===== config.mk =====
export PLATFORM = asap7
export DESIGN_NAME = shift_serializer_flat
export DESIGN_NICKNAME = d
export VERILOG_FILES = /design/src/rtl/shift_serializer_pkg.sv /design/src/rtl/shift_serializer_if.sv /design/src/rtl/shift_serializer_counter.sv /design/src/rtl/shift_serializer.sv /design/src/flat_wrapper.sv
export SDC_FILE = /design/constraint.sdc
export NUM_CORES = 1
export LEC_CHECK = 0
export BUFFER_PORTS_ARGS = -buffer_cell BUFx2_ASAP7_75t_R
export CAP_MARGIN = 25
export CELL_PAD_IN_SITES_DETAIL_PLACEMENT = 0
export CELL_PAD_IN_SITES_GLOBAL_PLACEMENT = 1
export CORE_UTILIZATION = 44
export CORNER = WC
export DETAILED_ROUTE_END_ITERATION = 16
export GPL_TIMING_DRIVEN = 0
export PLACE_DENSITY_LB_ADDON = 0.1
export SETUP_SLACK_MARGIN = 5.0
export SYNTH_ARGS = -nofsm -noshare
export SYNTH_HDL_FRONTEND = slang
export SYNTH_SLANG_ARGS = --single-unit

===== constraint.sdc =====
# times in ps, capacitances in fF
create_clock -name clk -period 700 [get_ports clk]
set_clock_uncertainty 20 [all_clocks]
set_input_delay 105 -clock clk [delete_from_list [all_inputs] [get_ports clk]]
set_output_delay 105 -clock clk [all_outputs]
set_load 2 [all_outputs]

===== src/rtl/shift_serializer_pkg.sv =====
// Shared word geometry and serializer state encoding.
// Also used by the byte-accumulating input shift register.
package shift_serializer_pkg;

    localparam int BLOCK_BYTES = 44;
    localparam int BLOCK_BITS  = BLOCK_BYTES * 8;

    typedef enum logic {
        IDLE = 1'b0,
        SEND = 1'b1
    } state_t;

endpackage


===== src/rtl/shift_serializer_if.sv =====
// Load handshake plus byte-stream handshake of the serializer.
interface shift_serializer_if
    import shift_serializer_pkg::*;
#(
    parameter int NBYTES = BLOCK_BYTES
);

    logic                  load_valid;
    logic                  load_ready;
    logic [NBYTES*8-1:0]   load_data;
    logic                  byte_valid;
    logic                  byte_ready;
    logic [7:0]            byte_data;
    logic                  last;
    logic                  done;

    modport master (
        output load_valid,
        output load_data,
        output byte_ready,
        input  load_ready,
        input  byte_valid,
        input  byte_data,
        input  last,
        input  done
    );

    modport slave (
        input  load_valid,
        input  load_data,
        input  byte_ready,
        output load_ready,
        output byte_valid,
        output byte_data,
        output last,
        output done
    );

endinterface


===== src/rtl/shift_serializer_counter.sv =====
// Up-counter with synchronous clear; clear has priority over increment.
module shift_serializer_counter #(
    parameter int WIDTH = 6
) (
    input  logic             clk,
    input  logic             rst,
    input  logic             inc,
    output logic [WIDTH-1:0] count
);

    always_ff @(posedge clk) begin
        if (rst) begin
            count <= '0;
        end else if (inc) begin
            count <= count + WIDTH'(1);
        end
    end

endmodule


===== src/rtl/shift_serializer.sv =====
// Parallel-in, byte-serial-out converter; byte 0 (LSB) goes out first
// so the input shift register rebuilds the word bit-for-bit.
module shift_serializer
    import shift_serializer_pkg::*;
#(
    parameter int NBYTES    = BLOCK_BYTES,
    parameter int COUNTBITS = 6
) (
    input  logic             clk,
    input  logic             rst,
    shift_serializer_if.slave bus
);

    localparam logic [COUNTBITS-1:0] LAST_IDX = COUNTBITS'(NBYTES - 1);

    state_t                   state;
    state_t                   state_nx;
    logic [NBYTES-1:0][7:0]   word;
    logic [COUNTBITS-1:0]     index;
    logic                     done_q;
    logic                     done_nx;
    logic                     accept;
    logic                     xfer;
    logic                     at_last;
    logic                     idx_bad;
    logic                     sending;
    logic                     cnt_rst;
    logic                     cnt_inc;

    assign sending = (state == SEND);
    assign at_last = (index == LAST_IDX);
    assign idx_bad = (index > LAST_IDX);
    assign accept  = (state == IDLE) & bus.load_valid;
    assign xfer    = bus.byte_valid & bus.byte_ready;

    // An out-of-range index is treated as an internal reset of the counter.
    assign cnt_rst = rst | accept | (sending & idx_bad);
    assign cnt_inc = xfer & ~at_last;

    shift_serializer_counter #(
        .WIDTH (COUNTBITS)
    ) u_index (
        .clk   (clk),
        .rst   (cnt_rst),
        .inc   (cnt_inc),
        .count (index)
    );

    always_ff @(posedge clk) begin
        if (rst) begin
            state  <= IDLE;
            done_q <= 1'b0;
        end else begin
            state  <= state_nx;
            done_q <= done_nx;
        end
    end

    // Word register has no reset; its contents only matter in SEND.
    always_ff @(posedge clk) begin
        if (accept & ~rst) begin
            word <= bus.load_data;
        end
    end

    always_comb begin
        state_nx = state;
        done_nx  = 1'b0;
        unique case (state)
            IDLE: begin
                if (bus.load_valid) begin
                    state_nx = SEND;
                end
            end
            SEND: begin
                if (idx_bad) begin
                    state_nx = IDLE;
                end else if (xfer & at_last) begin
                    state_nx = IDLE;
                    done_nx  = 1'b1;
                end
            end
            default: begin
                state_nx = IDLE;
            end
        endcase
    end

    assign bus.load_ready = (state == IDLE);
    assign bus.byte_valid = sending & ~idx_bad;
    assign bus.last       = sending & at_last;
    assign bus.done       = done_q;
    assign bus.byte_data  = bus.byte_valid ? word[index] : 8'h00;

endmodule


===== src/flat_wrapper.sv =====
// flat-port wrapper written by rule: the top's interface ports become plain ports
module shift_serializer_flat import shift_serializer_pkg::*;
#(
    parameter int NBYTES    = BLOCK_BYTES,
    parameter int COUNTBITS = 6
)
  (clk, rst, bus_load_valid, bus_load_data, bus_byte_ready, bus_load_ready, bus_byte_valid, bus_byte_data, bus_last, bus_done);
  shift_serializer_if #(.NBYTES(NBYTES)) bus_i ();
  input  logic clk;
  input  logic rst;
  input wire logic [$bits(bus_i.load_valid)-1:0] bus_load_valid;
  input wire logic [$bits(bus_i.load_data)-1:0] bus_load_data;
  input wire logic [$bits(bus_i.byte_ready)-1:0] bus_byte_ready;
  output wire logic [$bits(bus_i.load_ready)-1:0] bus_load_ready;
  output wire logic [$bits(bus_i.byte_valid)-1:0] bus_byte_valid;
  output wire logic [$bits(bus_i.byte_data)-1:0] bus_byte_data;
  output wire logic [$bits(bus_i.last)-1:0] bus_last;
  output wire logic [$bits(bus_i.done)-1:0] bus_done;
  assign bus_i.load_valid = bus_load_valid;
  assign bus_i.load_data = bus_load_data;
  assign bus_i.byte_ready = bus_byte_ready;
  assign bus_load_ready = bus_i.load_ready;
  assign bus_byte_valid = bus_i.byte_valid;
  assign bus_byte_data = bus_i.byte_data;
  assign bus_last = bus_i.last;
  assign bus_done = bus_i.done;
  shift_serializer #(.NBYTES(NBYTES), .COUNTBITS(COUNTBITS)) u_core (.clk(clk), .rst(rst), .bus(bus_i));
endmodule

* After elaboration in Yosys (flattened, before gate mapping)
Index checks and enable logic that the tools add are counted.
Word-level totals: bits of input ports 356, ROM bits 0, word-level logic and storage cells 74, output and inout bits 12, bits in writable memories 0, latch bits 0, register bits after elaboration 360, memories 0
Operators by class: eq/ne operators 1, bitwise operators 14, reductions and logical operators 1, muxes and demuxes 8, multiply operators 0, add/subtract/negate cells 1, divide/modulo/power cells 0, order comparisons 2, shift operators 0
Operators with widths (number):
- binary-select mux 8 bit (select 6 bit) | 1
- 2-to-1 mux 8 bit | 2
- bitwise AND 1 bit | 8
- less-than comparator 6 x 7 -> 1 bit, second input constant | 1
- adder 6 x 1 -> 6 bit, second input constant | 1
- == test 6 bit, second input constant | 1
- greater-than comparator 6 bit, second input constant | 1
- 2-to-1 mux 1 bit | 4
- NOT 1 bit | 4
- OR reduction 3 bit | 1
- bitwise OR 1 bit | 2
- case mux 1 bit (2 select lines) | 1

* Longest topological paths before layout
Gate-level depths: netlist of the first run.
depth after elaboration 8, gate-level depth with buffers 9, mapped depth without buffers 6

* Cells and area by module
Synthesis of the first run repeated with hierarchy kept, for this count alone.
Second synthesis, totals: cells, all modules 1870, area, all modules 238.296 um^2
By module, submodules not included:
- shift_serializer | instances 1, cells each 1840, sequential area each 103.226 um^2, area an instance 233.892 um^2
- shift_serializer_counter | instances 1, cells each 30, sequential area each 1.750 um^2, area an instance 4.403 um^2

* Least setup slack after synthesis of the first run
No wires, ideal clock.
path kind register to output, start point register u_core.u_index.count[2], end point output port bus_byte_data[4], arrival time 427.4 ps, stages on the path, launching flop included 8, data required time 575.0 ps, path buffers 3, path slack 147.6 ps, cell sequence DFFHQNx1 > BUFx4f > BUFx2 > OAI21x1 > OA211x2 > OR4x1 > OA211x2 > BUFx4f
Between the ends: word-level cells in the longest chain between the ends 4, elaborated cells on any way between the ends 6, those cells by class order compare (1); mux (3); bitwise (2)
Ends and longest elaborated chain:
- start: declaration | RTL line shift_serializer_counter.sv:8 | output logic [WIDTH-1:0] count
- start signal: assignment | RTL line shift_serializer_counter.sv:15 | count <= count + WIDTH'(1);
- branches (longest 3 deep; another with binary-select mux 8 bit (select 6 bit))
- 2-to-1 mux 8 bit (*) | RTL line shift_serializer.sv:93 | assign bus.byte_data = bus.byte_valid ? word[index] : 8'h00;
- end: declaration | RTL line flat_wrapper.sv:16 | output wire logic [$bits(bus_i.byte_data)-1:0] bus_byte_data;
Mark *: on every way between the ends. The select of a mux whose other input is x is not followed.

* Final worst setup path of the first run
start point register u_core.u_index.count[0], end point output port bus_byte_data[5]
The elaborated chain is that of the path after synthesis.

==> impl_summary.md, run 1 <==
Floorplanning
The count of pins on the block boundary is approximately 370. The y dimension of the die is 25.2 microns. The effective utilization at floorplan is 0.446. The floorplan step defined a die boundary enclosing 636 sq um. In this run the standard cell core region covers 532 sq um. The x dimension of the die is 25.2 microns. The cell row count is 85.

Logic synthesis
The post-synthesis register bit count is 360. The per-instance average area after synthesis is between 0.1 and 0.15 sq um. The top cell type's share of synthesized area is 0.442. The count of cell types in the netlist is 33.

The number of nets produced by synthesis is 2224. The synthesized netlist cell count is 1868. Summing every instance area after synthesis gives around 240 sq um.

Sorting the synthesized cells by area gives the leading types as DFFHQNx1, AO21x1, NOR2x1. For this run, the number of Yosys warnings is 1. Of the synthesized area, sequential elements account for 0.442. The cell taking the most area after synthesis is DFFHQNx1.

Final layout
The post-layout instance count excluding filler cells is 2705. The most common cell after layout, fill and taps aside is BUFx2. 0 antenna diodes ended up in the layout. Of the cells placed in the final design, the portion with a size suffix greater than 1 is 0.445. The top cell types in the final layout, fill and taps aside, are BUFx2, AO21x1, DFFHQNx1. The net total in the final layout is 2879.

The post-synthesis to final-layout area growth is 27.0%. After routing the design area is 301 sq um.

Power
The leakage power figure is 3.84 uW. The proportion of power drawn by the clock network is 0.240. The share of total power dissipated in sequential elements is 0.500.

VDD sags by at most 0.00175 V. The share of power burned in combinational logic is 0.259. The power per standard cell area is roughly 4600 nW/um^2. Of the total power, the share spent switching nets is 0.271.

The net load switching power is 375 uW. The design internal power is between 1000 and 1500 uW.

Flow run
The number of maximum-capacitance constraint violations is 0.

Clock network
CTS saw 360 sinks. Clock-pin slew was measured on the worst setup and hold paths at 26 ps. The number of clock buffers added by TritonCTS is 21.

In this run the deepest clock path goes through 3 buffers. The library cell used as clock root buffer is BUFx8. The worst-skew pair later-pin latency is 130 ps. The TritonCTS clock tree is built.

In this run the number of H-tree levels came out at 1.

Detailed routing
The DRC violation count after routing is 0. Summing over every cut layer, the via total after detailed routing is 20002. After detailed routing, the wire length on M2 is 3.10 mm. The iteration count of the initial detailed-routing pass is 4. The number of nets with antenna violations after routing is 0. Dividing the detail-routed wire length by the instance count gives slightly below 3 microns. Using the TritonRoute via totals, the vias-per-cell ratio works out to 7.39.

The first-iteration detailed-routing DRC count is 400. Summed over all nets, wire length on M4 after detailed routing comes to a little over 800 microns. After detailed routing, the total wire length is 7.92 mm. In the detailed route, the total length drawn on M3 is 3.66 mm.

Global routing
The overall global routing resource usage is 0.146. The wire length of the first global-routing pass is 11.2 mm. The via count of the first global-routing pass was approximately 19000. Entering global routing, the biggest net connects 24 pins. The total overflow reported by the global router is 0.

Critical path
Along the worst path, the maximum fanout reaches 10. The kind of critical path is flop to output pin. The worst setup path is launched from a flop.

STA classifies the critical path endpoint as an output pin. STA puts the critical path data arrival time at 617 ps. The required time at the endpoint of the critical path is 575 ps.

Place
The HPWL after detailed placement is between 5 and 6 mm. The quantity of I/O buffers inserted on ports is 367. The congestion estimate from routability-driven global placement came to 0.617. The post-place instance area is ~270 sq um.

The total placed cells including tap cells is between 2000 and 2500.

Timing
The final number of setup-violating endpoints is 8. Setup repair after global routing could not meet its margin everywhere. The count of final max-slew check failures came to 0. The clock period minus worst slack is 742 ps. The minimum setup slack in the final design is -41.6 ps. In the finished design, the share of the clock period the worst path needs comes to 1.06.

The total count of hold-check failures in the final report is 0. The worst pin sits at a relative slew slack of 0.615. The pin slew with the least headroom to its limit is 123 ps. For the final routed database, the setup TNS stands at -270 ps. The maximum clock frequency is 1350 MHz.

Hold path
The path type of the worst min-delay path is input port to flop.

Outcome
The flow ran to the end, but the final reports show violations. The final reports fail on setup timing.
-- repair_timing --
action,4_1_cts,5_1_grt
gates resized for setup,143,3
setup buffers,13,0
pin swaps,21,3
cloned,7,1
hold buffers,246,0
endpoints found under the setup margin,9,8
hold endpoints to repair,246,0
-- state kept, by name, summed over array words and instances (netlist names) --
register and cells:
u_core.u_index.count 6, u_core.sending 1, u_core.bus.done 1, u_core.word 352
-- per-stage QoR --
stage | utilization | hold WS [ps] | power, uW | setup WS (ps)
2_1_floorplan | - | 74.2 | 961 | 148
3_3_place_gp | 0.506 | 76.0 | 1040 | 33.6
6_report | 0.567 | 8.70 | 1390 | -41.6
5_1_grt | 0.567 | 1.19 | 1420 | -49.6
3_5_place_dp | 0.506 | 75.9 | 1040 | 30.5
4_1_cts | 0.566 | 2.32 | 1390 | -34.1
-- area by class of cell --
type	instances	area (sq um)
inverter	121	5.41
clock inverter	5	0.423
buffer	144	15.4
fill	2930	230
tap	170	4.96
multi-input combinational	1241	116
clock buffer	30	7.13
timing repair buffer	634	47.3
sequential	360	105
-- Yosys cell counts (all sizes together) --
library cell,number
OR2,1
AOI221,2
AOI21,2
AO211,1
OR4,12
NOR2,268
OAI21,6
NAND2,103
AOI22,16
OR3,22
AND3,9
INV,121
AND4,6
AO221,3
BUF,146
AO32,13
XNOR2,1
AO22,10
AND2,188
OA211,95
AO21,459
OA21,13
AOI211,4
DFFHQN,360
AO222,6
OR5,1
-- logic make-up after synthesis --
| kind of cell | count (synthesis) | synth area share |
|---|---|---|
| AOI/OAI and AO/OA | 630 | 0.259 |
| and+or+nand+nor | 610 | 0.226 |
| DFF | 360 | 0.442 |
| buffers and inverters | 267 | 0.0711 |
| xor gates and xnor gates | 1 | 0.000676 |
-- path summary, 6_finish.rpt --
kind	from	to	slack, ps	depth (start not counted)
setup / recovery	u_core.u_index.count[0]	bus_byte_data[5]	-42	9
hold / removal	bus_load_data[40]	u_core.word[40]	9	3
setup reg to reg	u_core.sending	u_core.word[190]	153	6
hold reg to reg	u_core.word[209]	u_core.word[209]	77	2
-- power groups by stage --
stage | logic (uW) | registers [uW] | clock network (uW)
6_report | 359 | 693 | 333
4_1_cts | 357 | 693 | 335
3_3_place_gp | 328 | 708 | 0
3_5_place_dp | 330 | 707 | 0
2_1_floorplan | 263 | 699 | 0
5_1_grt | 376 | 698 | 348
-- worst max-delay path: stages, from the launching register on --
cell and delay, ps:
DFFHQNx1 80, BUFx6f 45, BUFx6f 43, BUFx6f 41, OA211x2 61, OR3x1 50
OA21x2 35, AO21x1 42, AO22x2 43, BUFx2 37
-- metal layers --
metal,global-route usage,vias to the layer above,part of all wire
M1,-,7537,-
M2,0.343,10806,0.39
M3,0.291,1407,0.46
M4,0.0399,252,0.10
M5,0.0362,0,0.043
M6,0,0,0
M7,0,-,0
(Power assumes the default switching activity.)
==> run 2, diff against run 1 <==
--- a/config.mk
+++ b/config.mk
@@ -14,7 +14,8 @@
 export DETAILED_ROUTE_END_ITERATION = 16
 export GPL_TIMING_DRIVEN = 0
 export PLACE_DENSITY_LB_ADDON = 0.1
-export SETUP_SLACK_MARGIN = 5.0
+export SETUP_SLACK_MARGIN = 20.0
+export SLEW_MARGIN = 20
 export SYNTH_ARGS = -nofsm -noshare
 export SYNTH_HDL_FRONTEND = slang
 export SYNTH_SLANG_ARGS = --single-unit
==> impl_summary.md, run 2 (same netlist as run 1, synthesis figures left out) <==
Critical path
At the worst endpoint, the arrival time is 617 ps. STA classifies the critical path endpoint as an output pin. Data on the critical path is required at its endpoint by 575 ps. Counting stages on the worst path, the most repeated cell is BUFx6f.

The kind of critical path is flop to output pin. The largest fanout of any net on the critical path is 10. The worst setup path is launched from a flop. The number of buffer and inverter instances along the worst setup path is 4. The category of cells accounting for the largest share of critical-path delay is compound AO/OA/AOI/OAI gates. The slowest cell on the critical path is DFFHQNx1. Setup slack on the worst reg-to-reg path comes out at 155 ps. The signal on the critical path passes through BUFx6f, BUFx6f, BUFx6f, OA211x2, OR3x1, OA21x2, AO21x1, AO22x2, BUFx2.

The largest stage delay on the critical path is roughly 80 ps.

Clock network
The worst-skew pair later-pin latency is ~130 ps. The clock passes through at most 3 buffers. In this run the number of H-tree levels came out at 1. After clock tree synthesis, the clock-pin slew on the worst setup and hold paths is ~25 ps. The number of CTS-inserted buffers is 21.

The library cell used as clock root buffer is BUFx8. The TritonCTS clock tree is built. The clock net in this run drives a total of 360 sinks.

Detailed routing
The number of nets with antenna violations after routing is 0. The iteration count of the initial detailed-routing pass is 4. The detailed-route wire length is 7.93 mm.

The routed via count is 20104. In the routed design, unresolved DRC markers number 0. After detailed routing, the average wire length per cell comes to 2.93 microns. The via density per instance is 7.43. The detailed router finished its first iteration with 412 violations.

Final layout
The area of the multi-input gates is between 100 and 150 sq um. The number of antenna diodes is 0. The fraction of final layout cells with drive strength greater than 1 is 0.446. The post-synthesis to final-layout area growth is 27.0%. Measured on the finished design, the core utilization comes to 0.567. u_core.word holds more flip-flops than any other register. The most common cell after layout, fill and taps aside is BUFx2. The filler cells instantiated in the layout total 2930. In the final layout, the registers with the most flip-flops are u_core.word x352, u_core.u_index.count x6. For this run, the number of standard cells in the final layout without fillers is 2705. The top cell types in the final layout, fill and taps aside, are BUFx2, AO21x1, DFFHQNx1. The register with the most flip-flops in the layout has 352 of them.

Registers take 105 sq um. The net total in the final layout is 2879.

Global routing
The via count of the first global-routing pass was 18518. The total overflow reported by the global router is 0. Entering global routing, the biggest net connects 24 pins. The overall global routing resource usage is 0.146. The first global-routing pass estimated 11.2 mm of wire.

Floorplanning
The cell row count is 85. The core region is 532 sq um. Measured along the x axis, the die boundary spans between 20 and 30 microns. The floorplan step set the die height to 25.2 microns. The die covers about 640 sq um. The count of pins on the block boundary is 368. The initial utilization of the core area, before any placement, comes to 0.446.

Timing
At the pin with the least slew margin, the transition time is 124 ps. After layout, the minimum clock period comes to 742 ps. Setup repair after global routing could not meet its margin everywhere. The total count of hold-check failures in the final report is 0.

The max-slew headroom at the worst pin is 0.612. The count of final max-slew check failures came to 0. The final number of setup-violating endpoints is 8.

Hold is met by 8.95 ps. The minimum setup slack in the final design is -42.1 ps. The maximum clock frequency is approximately 1300 MHz. The share of the clock period used by the worst path after layout is 1.06.

Place
Routability-driven placement finished with a final weighted congestion of a little over 0.6. The quantity of I/O buffers inserted on ports is about 370. Prior to clock tree synthesis, the placed netlist has a worst setup slack of roughly 30 ps.

The HPWL after detailed placement is about 6 mm. The total placed cells including tap cells is 2405.

Power
The leakage power figure is 3.85 uW. The power per standard cell area is between 4000 and 5000 nW/um^2. The highest ir drop seen on vdd is 0.00175 V.

Outcome
The run finished, with violations left. The final reports fail on setup timing.

Flow run
Across the run, the number of max-cap violations was 0.

Hold path
The path type of the worst min-delay path is input port to flop.
==> run 2: changes by cell type in the layout (fill, tap and decap cells not counted) <==
cell | previous run | this run
INVx1 | 119 | 118
INVx2 | 1 | 2
==> run 2: through the flow <==
step	power [uW]	area, sq um	TNS [ps]
2_1_floorplan	961	237	0
3_3_place_gp	1040	269	0
3_5_place_dp	1040	269	0
4_1_cts	1390	301	-241
5_1_grt	1420	301	-365
6_report	1390	301	-269
==> run 2: final timing paths <==
check        cells past startpoint                     from               end
max                              9  u_core.u_index.count[0]  bus_byte_data[5]
min                              3                      rst   u_core.bus.done
max reg2reg                      6           u_core.sending  u_core.word[190]
min reg2reg                      2         u_core.word[209]  u_core.word[209]
==> run 2: repair_timing <==
| action | in CTS | in global routing |
|---|---|---|
| setup buffers | 13 | 0 |
| gates resized for setup | 144 | 3 |
| hold buffers | 246 | 0 |
| gates cloned | 7 | 1 |
| setup endpoints to repair | 9 | 8 |
| endpoints found under the hold margin | 246 | 0 |
| pin swaps | 21 | 3 |
==> run 2: worst reg2reg max path, stage by stage (launching register included) <==
cell      delay [ps]
DFFHQNx1         128
AND3x1            68
BUFx2             69
BUFx2             85
BUFx2             92
NOR2x1            34
AO21x1            37
==> run 2: layer usage <==
layer	vias up	routed length, microns	track usage
M6	0	0	0
M7	-	0	0
M5	2	332	0.0362
M2	10852	3090	0.343
M1	7537	-	-
M3	1438	3690	0.291
M4	275	817	0.0399
==> run 2: final cells by class <==
type | instances | area share
Clock buffer | 30 | 0.0237
Sequential cell | 360 | 0.348
Timing Repair Buffer | 634 | 0.157
Inverter | 121 | 0.0180
Multi-Input combinational cell | 1241 | 0.384
Clock inverter | 5 | 0.00140
Buffer | 144 | 0.0512
Tap cell | 170 | 0.0165
==> run 2: power by group <==
part | switching, uW | total [uW] | internal (uW)
registers | 60.5 | 693 | 632
clock network | 167 | 333 | 167
logic | 148 | 359 | 209
==> run 3, diff against run 2 <==
--- a/config.mk
+++ b/config.mk
@@ -13,6 +13,7 @@
 export CORNER = WC
 export DETAILED_ROUTE_END_ITERATION = 16
 export GPL_TIMING_DRIVEN = 0
+export MAX_ROUTING_LAYER = M5
 export PLACE_DENSITY_LB_ADDON = 0.1
 export SETUP_SLACK_MARGIN = 20.0
 export SLEW_MARGIN = 20
==> impl_summary.md, run 3 (same netlist as run 1, synthesis figures left out) <==
Outcome
The flow ran to the end, but the final reports show violations. The final reports fail on setup timing.

Critical path
Traced cell by cell, the critical path runs through BUFx6f, BUFx6f, BUFx6f, OA211x2, OR3x1, OA21x2, AO21x1, AO22x2, BUFx2. By startpoint and endpoint, the worst setup path is classified as flop to output pin. In this run the critical register-to-register path is captured at u_core.word[195]. In this run the critical register-to-register path is launched from u_core.sending. In this design, the critical path's most frequently occurring cell is BUFx6f. The slowest cell on the critical path is DFFHQNx1. The internal reg-to-reg setup slack is between 150 and 200 ps. The category of cells accounting for the largest share of critical-path delay is compound AO/OA/AOI/OAI gates. On the worst path, the slowest cell contributes a delay of 80 ps. The worst setup path is captured at an output pin. The cell depth of the worst flop-to-flop path is 6.

Data on the critical path is required at its endpoint by 575 ps. The number of buffer and inverter instances along the worst setup path is 4. Of all nets on the critical path, the largest fanout is 10. Data on the critical path arrives at its endpoint at 618 ps. In this run the worst setup path begins at u_core.u_index.count[0]. The worst setup path is launched from a flop.

Timing
The total count of hold-check failures in the final report is 0. The minimum setup slack in the final design is -42.7 ps. The max-slew headroom at the worst pin is 0.604.

The maximum clock frequency is about 1300 MHz. At the pin with the least slew margin, the transition time is approximately 130 ps. The final number of setup-violating endpoints is 8. Of the available clock period, the critical path in the final layout requires 1.06. The count of final max-slew check failures is 0. Setup repair after global routing could not meet its margin everywhere. The clock period minus worst slack is 743 ps.

Clock network
TritonCTS built the clock tree. The worst-skew pair later-pin latency is 130 ps. Counting the buffers created by CTS gives 21.

The buffer depth of the longest clock path is 3. The clock net in this run drives a total of 360 sinks. The total number of H-tree levels is 1. The cell sitting at the root of the clock tree is a BUFx8.

Clock-pin slew was measured on the worst setup and hold paths at 25 ps.

Final layout
The post-layout instance count excluding filler cells is 2705. The flip-flop count of the largest register after layout is about 350. The number of antenna diodes is 0. Relative to the synthesized area, the layout overhead comes to 27.0%. The fraction of final layout cells with drive strength greater than 1 is 0.445. Leaving out fill and tap cells, the most frequent cells in the layout are BUFx2, AO21x1, DFFHQNx1.

The most common cell after layout, fill and taps aside is BUFx2. The final layout contains between 2000 and 3000 nets. In the final layout, the registers with the most flip-flops are u_core.word x352, u_core.u_index.count x6. The register ranked first by flip-flop count is u_core.word.

Floorplanning
The floorplan has 85 rows. The floorplan step defined a core boundary enclosing 532 sq um. The die is between 20 and 30 microns tall. The floorplan step set the die width to 25.2 microns. The overall die area is 636 sq um. The count of pins on the block boundary is 368.

The effective utilization at floorplan is 0.446.

Hold path
The path type of the worst min-delay path is input port to flop. The worst hold path passes through 3 cells. The destination of the worst hold path is u_core.word[297]. The worst hold path startpoint is bus_load_data[297].

Global routing
The largest net degree at the start of global routing is 24. The total overflow reported by the global router is 0. Across every metal layer, demand over resource in global routing totals 0.190. The via count of the first global-routing pass came to 18277. The first global-routing pass estimated between 10 and 15 mm of wire.

Power
Summed over all cells, the static leakage comes to 3.85 uW. The power per standard cell area is 4600 nW/um^2. The design draws 1390 uW. VDD sags by at most ~0.0017 V.

Place
Input and output buffers added on the ports amount to between 300 and 400. The HPWL after detailed placement is 5.98 mm. After detailed placement, the design holds a cell count of 2405. The final RePlAce weighted congestion is 0.695.

Detailed routing
The number of nets with antenna violations after routing is 0. The first-iteration detailed-routing DRC count is 396. The pre-antenna-repair detailed-routing pass consisted of 5 iterations.

The wire length per cell after detailed routing is 2.93 microns. The routed layout has approximately 20000 vias. In the routed design, unresolved DRC markers number 0. The via density per instance is about 7.4. The final layout contains routed wiring with a total length of around 8 mm.

Flow run
The tool flagged a number of max-cap violations equal to 0.
[run 3: changes by cell type in the layout (fill, tap and decap cells not counted)]
cell and change:
AO22x1 +1, AO22x2 -1
[run 3: power breakdown]
| group | leakage, uW | internal (uW) | switching [uW] | total, uW |
|---|---|---|---|---|
| clock network | 0.157 | 167 | 166 | 333 |
| registers | 1.08 | 632 | 60.7 | 693 |
| logic | 2.61 | 209 | 148 | 359 |
[run 3: how the worst max path moves through the flow]
| stage | slack, ps | to | cells past startpoint |
|---|---|---|---|
| floorplan | 148 | bus_byte_data[4] | 7 |
| global placement | 34 | bus_byte_data[1] | 9 |
| detailed placement | 30 | bus_byte_data[1] | 9 |
| CTS | -34 | bus_byte_data[1] | 9 |
| global route | -49 | bus_byte_data[0] | 10 |
| finish | -43 | bus_byte_data[5] | 9 |
[run 3: what timing repair did]
item	in CTS	in global routing
gates cloned	7	1
hold buffers	246	0
pin swaps	21	3
hold endpoints to repair	246	0
gates resized for setup	144	2
setup buffers	13	0
endpoints found under the setup margin	9	8
[run 3: routing by layer]
metal / up-vias / track usage / routed length [microns]
M7: - / - / 0
M6: 0 / - / 0
M5: 0 / 0.0325 / 309
M4: 269 / 0.0374 / 811
M3: 1377 / 0.293 / 3680
M2: 10724 / 0.346 / 3110
M1: 7537 / - / -
[run 3: through the flow]
step	hold WS [ps]	utilization	setup TNS [ps]	setup slack [ps]	area, sq um
after floorplan	74.2	-	0	148	237
after CTS	2.23	0.566	-243	-34.3	301
final	8.54	0.567	-267	-42.7	301
after detailed placement	75.9	0.506	0	30.4	269
after global routing	1.06	0.567	-363	-49.4	301
after global placement	76.0	0.506	0	33.6	269
[run 3: area by class of cell]
class,count,area (sq um)
multi-input combinational,1241,116
fill,2928,230
timing repair buffer,634,47.3
inverter,121,5.42
clock buffer,30,7.13
buffer,144,15.4
clock inverter,5,0.423
sequential,360,105
tap,170,4.96
[run 3: worst reg2reg max path: stages, from the launching register on]
cell	delay, ps
DFFHQNx1	129
AND3x1	69
BUFx2	69
BUFx2	87
BUFx2	93
NOR2x1	39
AO21x1	39
